**src/rtl/fifo_stream_reader.sv**
```systemverilog
// Pop stage for the dual-port-RAM FIFO: drives the read strobe, absorbs the RAM read latency and
// streams words through a skid buffer onto valid/ready. Optional FIFO_READER_CNT_EN adds popCount.
module fifo_stream_reader #(
  parameter int DATA_W    = 8,
  parameter int READ_LAT  = 1,
  parameter int BUF_DEPTH = READ_LAT + 1
) (
  input  logic              clk,
  input  logic              reset,
  input  logic              empty,
  input  logic [DATA_W-1:0] rdData,
  output logic              read,
  output logic [DATA_W-1:0] outData,
  output logic              outValid,
`ifdef FIFO_READER_CNT_EN
  input  logic              outReady,
  output logic [15:0]       popCount
`else
  input  logic              outReady
`endif
);

  localparam int PTR_W = (BUF_DEPTH > 1) ? $clog2(BUF_DEPTH) : 1;
  localparam int OCC_W = $clog2(BUF_DEPTH + 1);
  localparam int LVL_W = OCC_W + 3;

  logic [READ_LAT-1:0] vld_p;
  logic [DATA_W-1:0]   skid_mem [BUF_DEPTH];
  logic [PTR_W-1:0]    head;
  logic [PTR_W-1:0]    tail;
  logic [OCC_W-1:0]    occ;
  logic [2:0]          inflight;
  logic [LVL_W-1:0]    level;
  logic                capture;
  logic                accept;

  function automatic logic [PTR_W-1:0] ptr_inc(input logic [PTR_W-1:0] p);
    if (p == PTR_W'(BUF_DEPTH - 1)) return '0;
    return p + PTR_W'(1);
  endfunction

  assign capture  = vld_p[READ_LAT-1];
  assign outValid = (occ != '0);
  assign accept   = outValid && outReady;

  // Issue: a read is allowed only if the word it returns is guaranteed a free slot
  always_comb begin
    inflight = '0;
    for (int i = 0; i < READ_LAT; i++) inflight = inflight + {2'b00, vld_p[i]};
    level = LVL_W'(occ) + LVL_W'(inflight) - LVL_W'(accept);
    read  = !reset && !empty && (level < LVL_W'(BUF_DEPTH));
  end

  always_comb begin
    outData = '0;
    if (occ != '0) outData = skid_mem[head];
  end

  // In-flight tracker and skid-buffer control
  always_ff @(posedge clk) begin
    if (reset) begin
      vld_p <= '0;
      head  <= '0;
      tail  <= '0;
      occ   <= '0;
    end else begin
      vld_p[0] <= read;
      for (int i = 1; i < READ_LAT; i++) vld_p[i] <= vld_p[i-1];
      if (capture) tail <= ptr_inc(tail);
      if (accept)  head <= ptr_inc(head);
      if (capture && !accept)      occ <= occ + OCC_W'(1);
      else if (!capture && accept) occ <= occ - OCC_W'(1);
    end
  end

  // Capture stage: the word returned by the RAM lands at the tail
  always_ff @(posedge clk) begin
    if (capture) skid_mem[tail] <= rdData;
  end

`ifdef FIFO_READER_CNT_EN
  always_ff @(posedge clk) begin
    if (reset)       popCount <= '0;
    else if (accept) popCount <= popCount + 16'd1;
  end
`endif

endmodule
```
**config.mk**
```make
export PLATFORM = asap7
export DESIGN_NAME = fifo_stream_reader
export DESIGN_NICKNAME = d
export VERILOG_FILES = /design/src/rtl/fifo_stream_reader.sv
export SDC_FILE = /design/constraint.sdc
export NUM_CORES = 1
export LEC_CHECK = 0
export BUFFER_PORTS_ARGS = -buffer_cell BUFx4_ASAP7_75t_R
export CORE_MARGIN = 1.5
export CORE_UTILIZATION = 45
export CORNER = TC
export CTS_BUF_LIST = BUFx8_ASAP7_75t_R
export DETAILED_ROUTE_END_ITERATION = 12
export GPL_ROUTABILITY_DRIVEN = 0
export PLACE_DENSITY = 0.68
export SLEW_MARGIN = 20
export SYNTH_ARGS = -nofsm -noshare
export SYNTH_HDL_FRONTEND = slang
export SYNTH_SLANG_ARGS = --single-unit
```
**constraint.sdc**
```tcl
# times in ps, capacitances in fF
create_clock -name clk -period 190 [get_ports clk]
set_input_delay 38 -clock clk [delete_from_list [all_inputs] [get_ports clk]]
set_output_delay 38 -clock clk [all_outputs]
set_load 1 [all_outputs]
```
==> run summary, run 1 <==
Route
* 1033 — vias after detailed routing
* 5.38 — post-detailed-route via-to-cell ratio
* 120 µm — DR WL M3
* 101 µm — length of routed wiring on M2
* 2 — 1st-pass router iterations
* 0 — DRC violations left
* 1.32 µm — post-DR wirelength/cell
* 253 µm — total detailed-routing wirelength
* 0 — number of nets with antenna violations after routing
* 9 — number of violations reported at the end of detailed-routing iteration 0
* 19 µm — amount of wire on M4 after detailed routing

Placement
* 21 — number of buffers inserted by port buffering
* 196 µm — sum of net half-perimeters after detailed placement
* -19.1 ps — pre-CTS worst setup slack

Global route
* 0 — global route total overflow
* 445 µm — wire length of the first global-routing pass
* 1074 — via count of the first global-routing pass
* 17 — maximum number of pins on one net before global-route repair
* 0.0440 — aggregate global-route resource usage

Worst setup path
* 1 — WP buf/inv
* flop — Worst Setup Start Kind
* 5 — cells on worst reg2reg path
* 152 ps — required time worst endpoint
* 68 ps — delay contributed by the slowest stage of the critical path
* DFFHQNx1_ASAP7_75t_R — Crit-path slowest cell
* flip-flops — delay-heaviest family, CP
* primary output — kind of end point of the critical path
* OA21x2 -> AO21x1 -> AND3x1 -> BUFx4f — crit path cell chain
* flop to primary output — kind of critical path
* 4 — number of cells on the critical path
* 207 ps — Worst EP arrival
* 4 — largest driver fanout on the critical path

Layout
* 204 — filler cell count in the final layout
* 165 — Net count, final
* 0.401 — share of cells above drive strength 1
* 0 — antenna diode instance count
* 33.9% — P&R area growth vs syn
* 6.42 µm² — combined flip-flop and latch cell area
* 6.91 µm² — combined area of the multi-input logic cells

CTS
* 22 — CTS Sinks
* 15 ps — clock-pin slew reported for the worst setup and hold paths after clock tree synthesis
* 3 — total CTS buffers
* 1 — # H-tree levels
* 45 ps — clock latency on the worst-skew pair
* BUFx8_ASAP7_75t_R — Clk Tree Root Cell
* built — clock tree from TritonCTS
* 2 — CTS max path bufs
* 0 — number of buffers inserted for hold repair after clock tree synthesis

Logic synthesis
* 22 — synthesis-stage register bit count
* 20 — number of distinct library cells after synthesis
* 0.124 µm² — syn avg cell area
* 120 — post-synthesis cell count
* 14.9 µm² — synthesized cell area
* 1 — synth warn
* 132 — syn nets
* 0.431 — part of the Yosys area used for sequential elements

STA
* 4.08 GHz — Fmax achieved
* 1.29 — final clock period utilization by the worst path
* 11 — setup-violating endpoint count in the final report
* 245 ps — post-layout minimum cycle time
* 0.765 — Slew headroom
* true — setup repair after global routing missed its margin
* 75.2 ps — measured slew at the worst slew-check pin
* 0 — number of endpoints with negative hold slack in the final report
* 1.97 ps — worst clock skew on the final layout
* 20.9 ps — final-layout worst hold slack
* 0 — max-slew violation count
* -54.8 ps — setup slack after layout

Pwr
* 20600 nW/µm² — Power Dens Cells
* 19.9 nW — Lkg Pwr
* 0.0116 V — IR drop worst, VDD

Hold path
* 3 — number of instances on the worst hold path
* input pin to flop — type of the worst min-delay path

Run
* 0 — max-capacitance violation count

Die
* 20 — Rows
* 0.481 — effective utilization at floorplan
* 8.75 µm — Chip Width
* 30.9 µm² — Floorplan Core Area
* 8.75 µm — die height
* 76.5 µm² — total die area
* 22 — total I/O pin count

Outcome
* finished, violations left — result of the run
* setup timing — failing checks

where the power goes:
group	switching, mW	leakage (nW)	internal, mW
Sequential	0.0193	5.01	0.182
Clock	0.0427	0.955	0.0714
Combinational	0.0371	13.9	0.0579
placed cells by master (no fill, tap or decap), types with 4 or more instances in the layout:
master | netlist | layout
BUFx6f_ASAP7_75t_R | 3 | 10
NOR2x1_ASAP7_75t_R | 10 | 10
INVx1_ASAP7_75t_R | 18 | 18
AO21x1_ASAP7_75t_R | 16 | 16
BUFx3_ASAP7_75t_R | 2 | 11
DFFHQNx1_ASAP7_75t_R | 22 | 22
NAND2x1_ASAP7_75t_R | 12 | 11
OA211x2_ASAP7_75t_R | 9 | 9
BUFx4_ASAP7_75t_R | 0 | 12
AND3x1_ASAP7_75t_R | 11 | 11
BUFx8_ASAP7_75t_R | 0 | 4
per-stage QoR:
step                cells  total power, mW  setup TNS (ps)   util  area [µm²]
floorplan             120            0.275               0      -        14.9
global placement      183            0.294            -173  0.593        18.3
detailed placement    183            0.296            -193  0.593        18.3
CTS                   191            0.411            -487  0.639        19.8
global route          192            0.422            -527  0.644        19.9
finish                192            0.410            -455  0.644        19.9
sequential cells by signal (all words and copies together), names as in the netlist, named ones only:
register	cells
occ	2
tail	1
capture	1
head	1
skid_mem	16
Yosys cell counts:
cell	n	share of area
OR4x1_ASAP7_75t_R	1	0.0069
OR2x2_ASAP7_75t_R	1	0.0059
AND3x1_ASAP7_75t_R	11	0.065
INVx1_ASAP7_75t_R	18	0.053
NAND2x1_ASAP7_75t_R	12	0.071
AO21x2_ASAP7_75t_R	3	0.021
BUFx2_ASAP7_75t_R	2	0.0098
AOI21x1_ASAP7_75t_R	1	0.0078
DFFHQNx1_ASAP7_75t_R	22	0.43
BUFx6f_ASAP7_75t_R	3	0.029
AND2x2_ASAP7_75t_R	2	0.012
OA21x2_ASAP7_75t_R	3	0.021
NOR2x2_ASAP7_75t_R	1	0.0098
BUFx3_ASAP7_75t_R	2	0.012
OAI21x1_ASAP7_75t_R	1	0.0078
INVx2_ASAP7_75t_R	1	0.0039
AO21x1_ASAP7_75t_R	16	0.094
XOR2x2_ASAP7_75t_R	1	0.011
NOR2x1_ASAP7_75t_R	10	0.059
OA211x2_ASAP7_75t_R	9	0.071
final timing paths:
path	start	endpoint	slack (ps)
max reg2reg	occ[0]	occ[0]	-6
min reg2reg	skid_mem[0][2]	skid_mem[0][2]	70
max	occ[1]	read	-55
min	empty	capture	21
tightest hold or removal path, stage by stage:
cell and delay [ps]:
BUFx4_ASAP7_75t_R 19, INVx1_ASAP7_75t_R 7, AND3x1_ASAP7_75t_R 14
kinds of logic after synthesis:
family | share of synthesized area
AND/OR/NAND/NOR | 0.228
AO/OA/AOI/OAI | 0.222
buffers and inverters | 0.108
flip-flops | 0.431
XOR/XNOR | 0.0108
layer usage:
layer / share of wire / up-vias / GRT usage
M1: - / 452 / -
M5: 0.040 / 0 / 0.0186
M6: 0 / 0 / 0
M4: 0.075 / 14 / 0.0197
M2: 0.40 / 529 / 0.0882
M7: 0 / - / 0
M3: 0.47 / 38 / 0.0887
layout make-up:
class | count | share of cell area
inverter | 19 | 0.0425
clock buffer | 4 | 0.0351
sequential | 22 | 0.322
tap | 40 | 0.0586
multi-input combinational | 72 | 0.347
timing repair buffer | 35 | 0.195
what timing repair did:
item,4_1_cts,5_1_grt
setup endpoints to repair,12,13
setup buffers,4,2
gates resized for setup,16,3
pin swaps,3,3
Note: power is estimated with default switching activity, not from simulation.
==> inputs of run 2 (changes only) <==
Settings changed: CORE_ASPECT_RATIO set to 0.75.
==> run 2 against run 1 <==
Net effect: the run still ends with setup timing unresolved; cell count fell by 2.1%; power fell by 4.1%; flip-flop and latch count did not move; count of clock-buffer cells in the layout fell by 1; hold slack got worse by 0.59 ps; critical path depth did not move; sequential share of layout area fell by 0.14 points; combinational power rose by 1%; first-iteration DRC count rose by 22%; utilization rose by 2.0 points; critical endpoint is now outData[5].
==> run summary, run 2 (synthesis results as in run 1) <==
Outcome
* finished, violations left — result of the run, unchanged
* setup timing — failing checks, unchanged

Route
* 1.45 µm — post-DR wirelength/cell, was 1.32 µm
* 272 µm — total detailed-routing wirelength, was 253 µm
* 11 — number of violations reported at the end of detailed-routing iteration 0, was 9
* 5.76 — post-detailed-route via-to-cell ratio, was 5.38
* 2 — 1st-pass router iterations, unchanged
* 126 µm — DR WL M3, was 120 µm
* 109 µm — length of routed wiring on M2, was 101 µm
* 1082 — vias after detailed routing, was 1033
* 29 µm — amount of wire on M4 after detailed routing, was 19 µm
* 0 — DRC violations left, unchanged
* 0 — number of nets with antenna violations after routing, unchanged

Die
* 30.2 µm² — Floorplan Core Area, was 30.9 µm²
* 22 — total I/O pin count, unchanged
* 17 — Rows, was 20
* 9.64 µm — Chip Width, was 8.75 µm
* 7.98 µm — die height, was 8.75 µm
* 0.492 — effective utilization at floorplan, was 0.481
* 76.9 µm² — total die area, was 76.5 µm²

Global route
* 0 — global route total overflow, unchanged
* 0.0457 — aggregate global-route resource usage, was 0.0440
* 17 — maximum number of pins on one net before global-route repair, unchanged
* 436 µm — wire length of the first global-routing pass, was 445 µm
* 1016 — via count of the first global-routing pass, was 1074

CTS
* 1 — # H-tree levels, unchanged
* 15 ps — clock-pin slew reported for the worst setup and hold paths after clock tree synthesis, about the same
* built — clock tree from TritonCTS, unchanged
* 22 — CTS Sinks, unchanged
* 3 — total CTS buffers, unchanged
* 0 — number of buffers inserted for hold repair after clock tree synthesis, unchanged
* 2 — CTS max path bufs, unchanged
* 45 ps — clock latency on the worst-skew pair, about the same
* BUFx8_ASAP7_75t_R — Clk Tree Root Cell, unchanged

STA
* 13 — setup-violating endpoint count in the final report, was 11
* 72.2 ps — measured slew at the worst slew-check pin, was 75.2 ps
* -50.4 ps — setup slack after layout, was -54.8 ps
* 240 ps — post-layout minimum cycle time, was 245 ps
* true — setup repair after global routing missed its margin, unchanged
* 20.4 ps — final-layout worst hold slack, was 20.9 ps
* 0 — max-slew violation count, unchanged
* 0 — number of endpoints with negative hold slack in the final report, unchanged
* 1.27 — final clock period utilization by the worst path, was 1.29
* 1.45 ps — worst clock skew on the final layout, was 1.97 ps
* 0.774 — Slew headroom, was 0.765
* 4.16 GHz — Fmax achieved, was 4.08 GHz

Pwr
* 0.251 — net switching fraction of the power, was 0.242
* 0.393 mW — power after layout, was 0.410 mW
* 0.244 — portion of total power attributed to combinational logic, was 0.232
* 19600 nW/µm² — Power Dens Cells, was 20600 nW/µm²
* 0.00513 V — IR drop worst, VDD, was 0.0116 V
* 0.295 mW — Internal, was 0.311 mW
* 0.0985 mW — net load switching power, was 0.0991 mW
* 0.241 — share of total power in the clock network, was 0.278
* 20.7 nW — Lkg Pwr, was 19.9 nW
* 0.515 — Flop pwr share, was 0.490

Layout
* skid_mem — register with the most flip-flops, unchanged
* DFFHQNx1_ASAP7_75t_R (20), INVx1_ASAP7_75t_R (18), AO21x1_ASAP7_75t_R (15) — top library cells by usage in the layout, fill and taps aside, was DFFHQNx1_ASAP7_75t_R (22), INVx1_ASAP7_75t_R (18), AO21x1_ASAP7_75t_R (16)
* 165 — filler cell count in the final layout, was 204
* 0.435 — share of cells above drive strength 1, was 0.401
* 0.664 — final core utilization, was 0.644
* 168 — Net count, final, was 165
* DFFHQNx1_ASAP7_75t_R — most common cell after layout, fill and taps aside, unchanged
* 20.1 µm² — post-route cell area, was 19.9 µm²
* 0 — antenna diode instance count, unchanged
* 16 — flip-flop count of the largest register, all copies and words added, unchanged
* 35.1% — P&R area growth vs syn, was 33.9%
* skid_mem (16), occ (2) — registers with the most flip-flops, unchanged

Worst setup path
* flop — Worst Setup Start Kind, unchanged
* 5 — largest driver fanout on the critical path, was 4
* flip-flops — delay-heaviest family, CP, unchanged
* DFFHQNx2_ASAP7_75t_R — Crit-path slowest cell, was DFFHQNx1_ASAP7_75t_R
* 62 ps — delay contributed by the slowest stage of the critical path, was 68 ps
* primary output — kind of end point of the critical path, unchanged
* 152 ps — required time worst endpoint, about the same
* BUFx6f -> NAND2x2 -> OA211x2 -> BUFx4f — crit path cell chain, was OA21x2 -> AO21x1 -> AND3x1 -> BUFx4f
* 202 ps — Worst EP arrival, was 207 ps
* flop to primary output — kind of critical path, unchanged
* 2 — WP buf/inv, was 1

Run
* 0 — max-capacitance violation count, unchanged

Hold path
* input pin to flop — type of the worst min-delay path, unchanged

Placement
* 21 — number of buffers inserted by port buffering, unchanged
* 193 µm — sum of net half-perimeters after detailed placement, was 196 µm
* 18.1 µm² — area after detailed placement, was 18.3 µm²

## run 2: metal layers
metal / vias up / global-route usage / part of all wire
M5: 0 / 0.0128 / 0.026
M3: 50 / 0.0887 / 0.46
M4: 13 / 0.0305 / 0.11
M6: 0 / 0 / 0
M1: 458 / - / -
M2: 561 / 0.0917 / 0.40
M7: - / 0 / 0
## run 2: per-stage QoR
step | cells | setup WS, ps | TNS, ps
finish | 188 | -50.4 | -490
global route | 188 | -55.8 | -557
CTS | 181 | -62.1 | -480
detailed placement | 177 | -21.4 | -217
global placement | 177 | -19.9 | -201
floorplan | 120 | 2.25 | 0
## run 2: path summary, 6_finish.rpt
path,slack [ps],depth (start not counted),startpoint,to
max,-50,4,occ[1],outData[5]
min,20,3,empty,capture
max reg2reg,-5,4,occ[0],occ[0]
min reg2reg,70,2,skid_mem[0][4],skid_mem[0][4]
## run 2: power groups by stage
| stage | sequential, mW | combinational (mW) | clock, mW |
|---|---|---|---|
| 6_report | 0.202 | 0.0961 | 0.0949 |
| 3_3_place_gp | 0.206 | 0.0878 | 0 |
| 3_5_place_dp | 0.206 | 0.0888 | 0 |
| 2_1_floorplan | 0.204 | 0.0712 | 0 |
| 5_1_grt | 0.204 | 0.102 | 0.100 |
| 4_1_cts | 0.202 | 0.0926 | 0.0967 |
## run 2: cell type report
class,count,area (µm²),share of cell area
sequential,22,6.44,0.321
multi-input combinational,73,7.13,0.355
tap,34,0.991,0.0493
timing repair buffer,37,4.16,0.207
clock buffer,3,0.525,0.0261
inverter,19,0.846,0.0421
## run 2: tightest hold or removal path, cell delays in order
cell and delay [ps]:
BUFx4_ASAP7_75t_R 19, INVx1_ASAP7_75t_R 7, AND3x1_ASAP7_75t_R 14
## run 2: repair_timing
item	CTS	global route
endpoints found under the setup margin	12	16
hold endpoints to repair	0	0
gates resized for setup	16	9
pin swaps	2	2
setup buffers	1	6
cloned	0	1
==> inputs of run 3 (changes only) <==
Settings changed: RECOVER_POWER set to 25.
==> run 3 against run 2 <==
Net effect: the flow still finishes with violations (setup timing); register-to-register slack about the same; cell count unchanged; clock power about the same; largest power group unchanged; hold slack about the same; sequential share of layout area about the same; first-iteration DRC count unchanged; power about the same; non-clock buffer count unchanged; sequential power about the same; flip-flop and latch count unchanged.
==> run summary, run 3 (synthesis results as in run 1) <==
Route
* 2 — 1st-pass router iterations, unchanged
* 1084 — vias after detailed routing, was 1082
* 5.77 — post-detailed-route via-to-cell ratio, was 5.76
* 273 µm — total detailed-routing wirelength, was 272 µm
* 0 — DRC violations left, unchanged
* 0 — number of nets with antenna violations after routing, unchanged
* 1.45 µm — post-DR wirelength/cell, about the same
* 11 — number of violations reported at the end of detailed-routing iteration 0, unchanged

STA
* 1.27 — final clock period utilization by the worst path, about the same
* true — setup repair after global routing missed its margin, unchanged
* -50.4 ps — setup slack after layout, about the same
* 1.45 ps — worst clock skew on the final layout, about the same
* 20.4 ps — final-layout worst hold slack, about the same
* 240 ps — post-layout minimum cycle time, about the same
* 72.2 ps — measured slew at the worst slew-check pin, about the same
* 4.16 GHz — Fmax achieved, about the same
* 0 — number of endpoints with negative hold slack in the final report, unchanged
* 13 — setup-violating endpoint count in the final report, unchanged
* 0.774 — Slew headroom, about the same
* -489 ps — Setup Total Neg Slack, was -490 ps
* 0 — max-slew violation count, unchanged

Worst setup path
* 202 ps — Worst EP arrival, about the same
* flop to primary output — kind of critical path, unchanged
* 62 ps — delay contributed by the slowest stage of the critical path, about the same
* 152 ps — required time worst endpoint, about the same
* 5 — largest driver fanout on the critical path, unchanged
* BUFx6f -> NAND2x2 -> OA211x2 -> BUFx4f — crit path cell chain, unchanged
* primary output — kind of end point of the critical path, unchanged
* flop — Worst Setup Start Kind, unchanged
* flip-flops — delay-heaviest family, CP, unchanged
* 2 — WP buf/inv, unchanged
* DFFHQNx2_ASAP7_75t_R — Crit-path slowest cell, unchanged

Die
* 22 — total I/O pin count, unchanged
* 0.492 — effective utilization at floorplan, unchanged
* 30.2 µm² — Floorplan Core Area, unchanged
* 7.98 µm — die height, unchanged
* 76.9 µm² — total die area, unchanged
* 17 — Rows, unchanged
* 9.64 µm — Chip Width, unchanged

Layout
* DFFHQNx1_ASAP7_75t_R (20), INVx1_ASAP7_75t_R (18), AO21x1_ASAP7_75t_R (15) — top library cells by usage in the layout, fill and taps aside, unchanged
* 0.664 — final core utilization, about the same
* 168 — Net count, final, unchanged
* 0.435 — share of cells above drive strength 1, unchanged
* 35.0% — P&R area growth vs syn, was 35.1%
* 188 — non-filler cells, final, unchanged
* skid_mem — register with the most flip-flops, unchanged
* DFFHQNx1_ASAP7_75t_R — most common cell after layout, fill and taps aside, unchanged
* 0 — antenna diode instance count, unchanged
* skid_mem (16), occ (2) — registers with the most flip-flops, unchanged
* 16 — flip-flop count of the largest register, all copies and words added, unchanged
* 20.1 µm² — post-route cell area, about the same

Outcome
* setup timing — failing checks, unchanged
* finished, violations left — result of the run, unchanged

Hold path
* input pin to flop — type of the worst min-delay path, unchanged

CTS
* 3 — total CTS buffers, unchanged
* 0 — number of buffers inserted for hold repair after clock tree synthesis, unchanged
* 45 ps — clock latency on the worst-skew pair, about the same
* built — clock tree from TritonCTS, unchanged
* 1 — # H-tree levels, unchanged
* 22 — CTS Sinks, unchanged
* 15 ps — clock-pin slew reported for the worst setup and hold paths after clock tree synthesis, about the same
* BUFx8_ASAP7_75t_R — Clk Tree Root Cell, unchanged
* 2 — CTS max path bufs, unchanged

Placement
* 21 — number of buffers inserted by port buffering, unchanged
* 177 — placed cell count, unchanged
* 193 µm — sum of net half-perimeters after detailed placement, unchanged
* 18.1 µm² — area after detailed placement, unchanged

Pwr
* 19600 nW/µm² — Power Dens Cells, about the same
* 20.7 nW — Lkg Pwr, about the same
* 0.00513 V — IR drop worst, VDD, about the same

Global route
* 1016 — via count of the first global-routing pass, unchanged
* 17 — maximum number of pins on one net before global-route repair, unchanged
* 436 µm — wire length of the first global-routing pass, unchanged
* 0.0457 — aggregate global-route resource usage, unchanged
* 0 — global route total overflow, unchanged

Run
* 0 — max-capacitance violation count, unchanged

run 3: changes by cell type in the layout (fill, tap and decap cells not counted):
| cell | previous run | this run |
|---|---|---|
| BUFx3_ASAP7_75t_R | 12 | 11 |
| BUFx2_ASAP7_75t_R | 0 | 1 |
run 3: area by class of cell:
| cell class | count | area [µm²] |
|---|---|---|
| clock buffer | 3 | 0.525 |
| fill | 166 | 10.2 |
| inverter | 19 | 0.846 |
| multi-input combinational | 73 | 7.13 |
| sequential | 22 | 6.44 |
| tap | 34 | 0.991 |
| timing repair buffer | 37 | 4.14 |
run 3: worst paths after layout:
| path | start | end | slack (ps) | depth (start not counted) |
|---|---|---|---|---|
| max | occ[1] | outData[5] | -50 | 4 |
| max reg2reg | occ[0] | occ[0] | -5 | 4 |
| min reg2reg | skid_mem[0][4] | skid_mem[0][4] | 70 | 2 |
| min | empty | capture | 20 | 3 |
run 3: timing repair:
action | 4_1_cts | 5_1_grt
cloned | 0 | 1
pin swaps | 2 | 2
setup buffers | 1 | 6
resized for setup | 16 | 9
endpoints found under the setup margin | 12 | 16
endpoints found under the hold margin | 0 | 0
run 3: power breakdown:
part / total (mW) / switching [mW] / internal, mW
sequential: 0.202 / 0.0204 / 0.182
combinational: 0.0960 / 0.0372 / 0.0588
clock: 0.0949 / 0.0409 / 0.0539
run 3: routing by layer:
layer	GRT usage	up-vias	wire length [µm]
M7	0	-	0
M6	0	0	0
M5	0.0128	0	7
M4	0.0305	13	29
M3	0.0887	50	126
M2	0.0917	563	109
M1	-	458	-
run 3: worst reg2reg max path, stage by stage, from the launching register on:
cell and delay (ps):
DFFHQNx2_ASAP7_75t_R 75, BUFx3_ASAP7_75t_R 30, OR2x2_ASAP7_75t_R 26, OA211x2_ASAP7_75t_R 36, AO21x2_ASAP7_75t_R 26
run 3: stage by stage:
step | total power, mW | setup WS, ps
finish | 0.393 | -50.4
global route | 0.406 | -55.8
CTS | 0.391 | -62.1
detailed placement | 0.295 | -21.4
global placement | 0.294 | -19.9
floorplan | 0.275 | 2.25
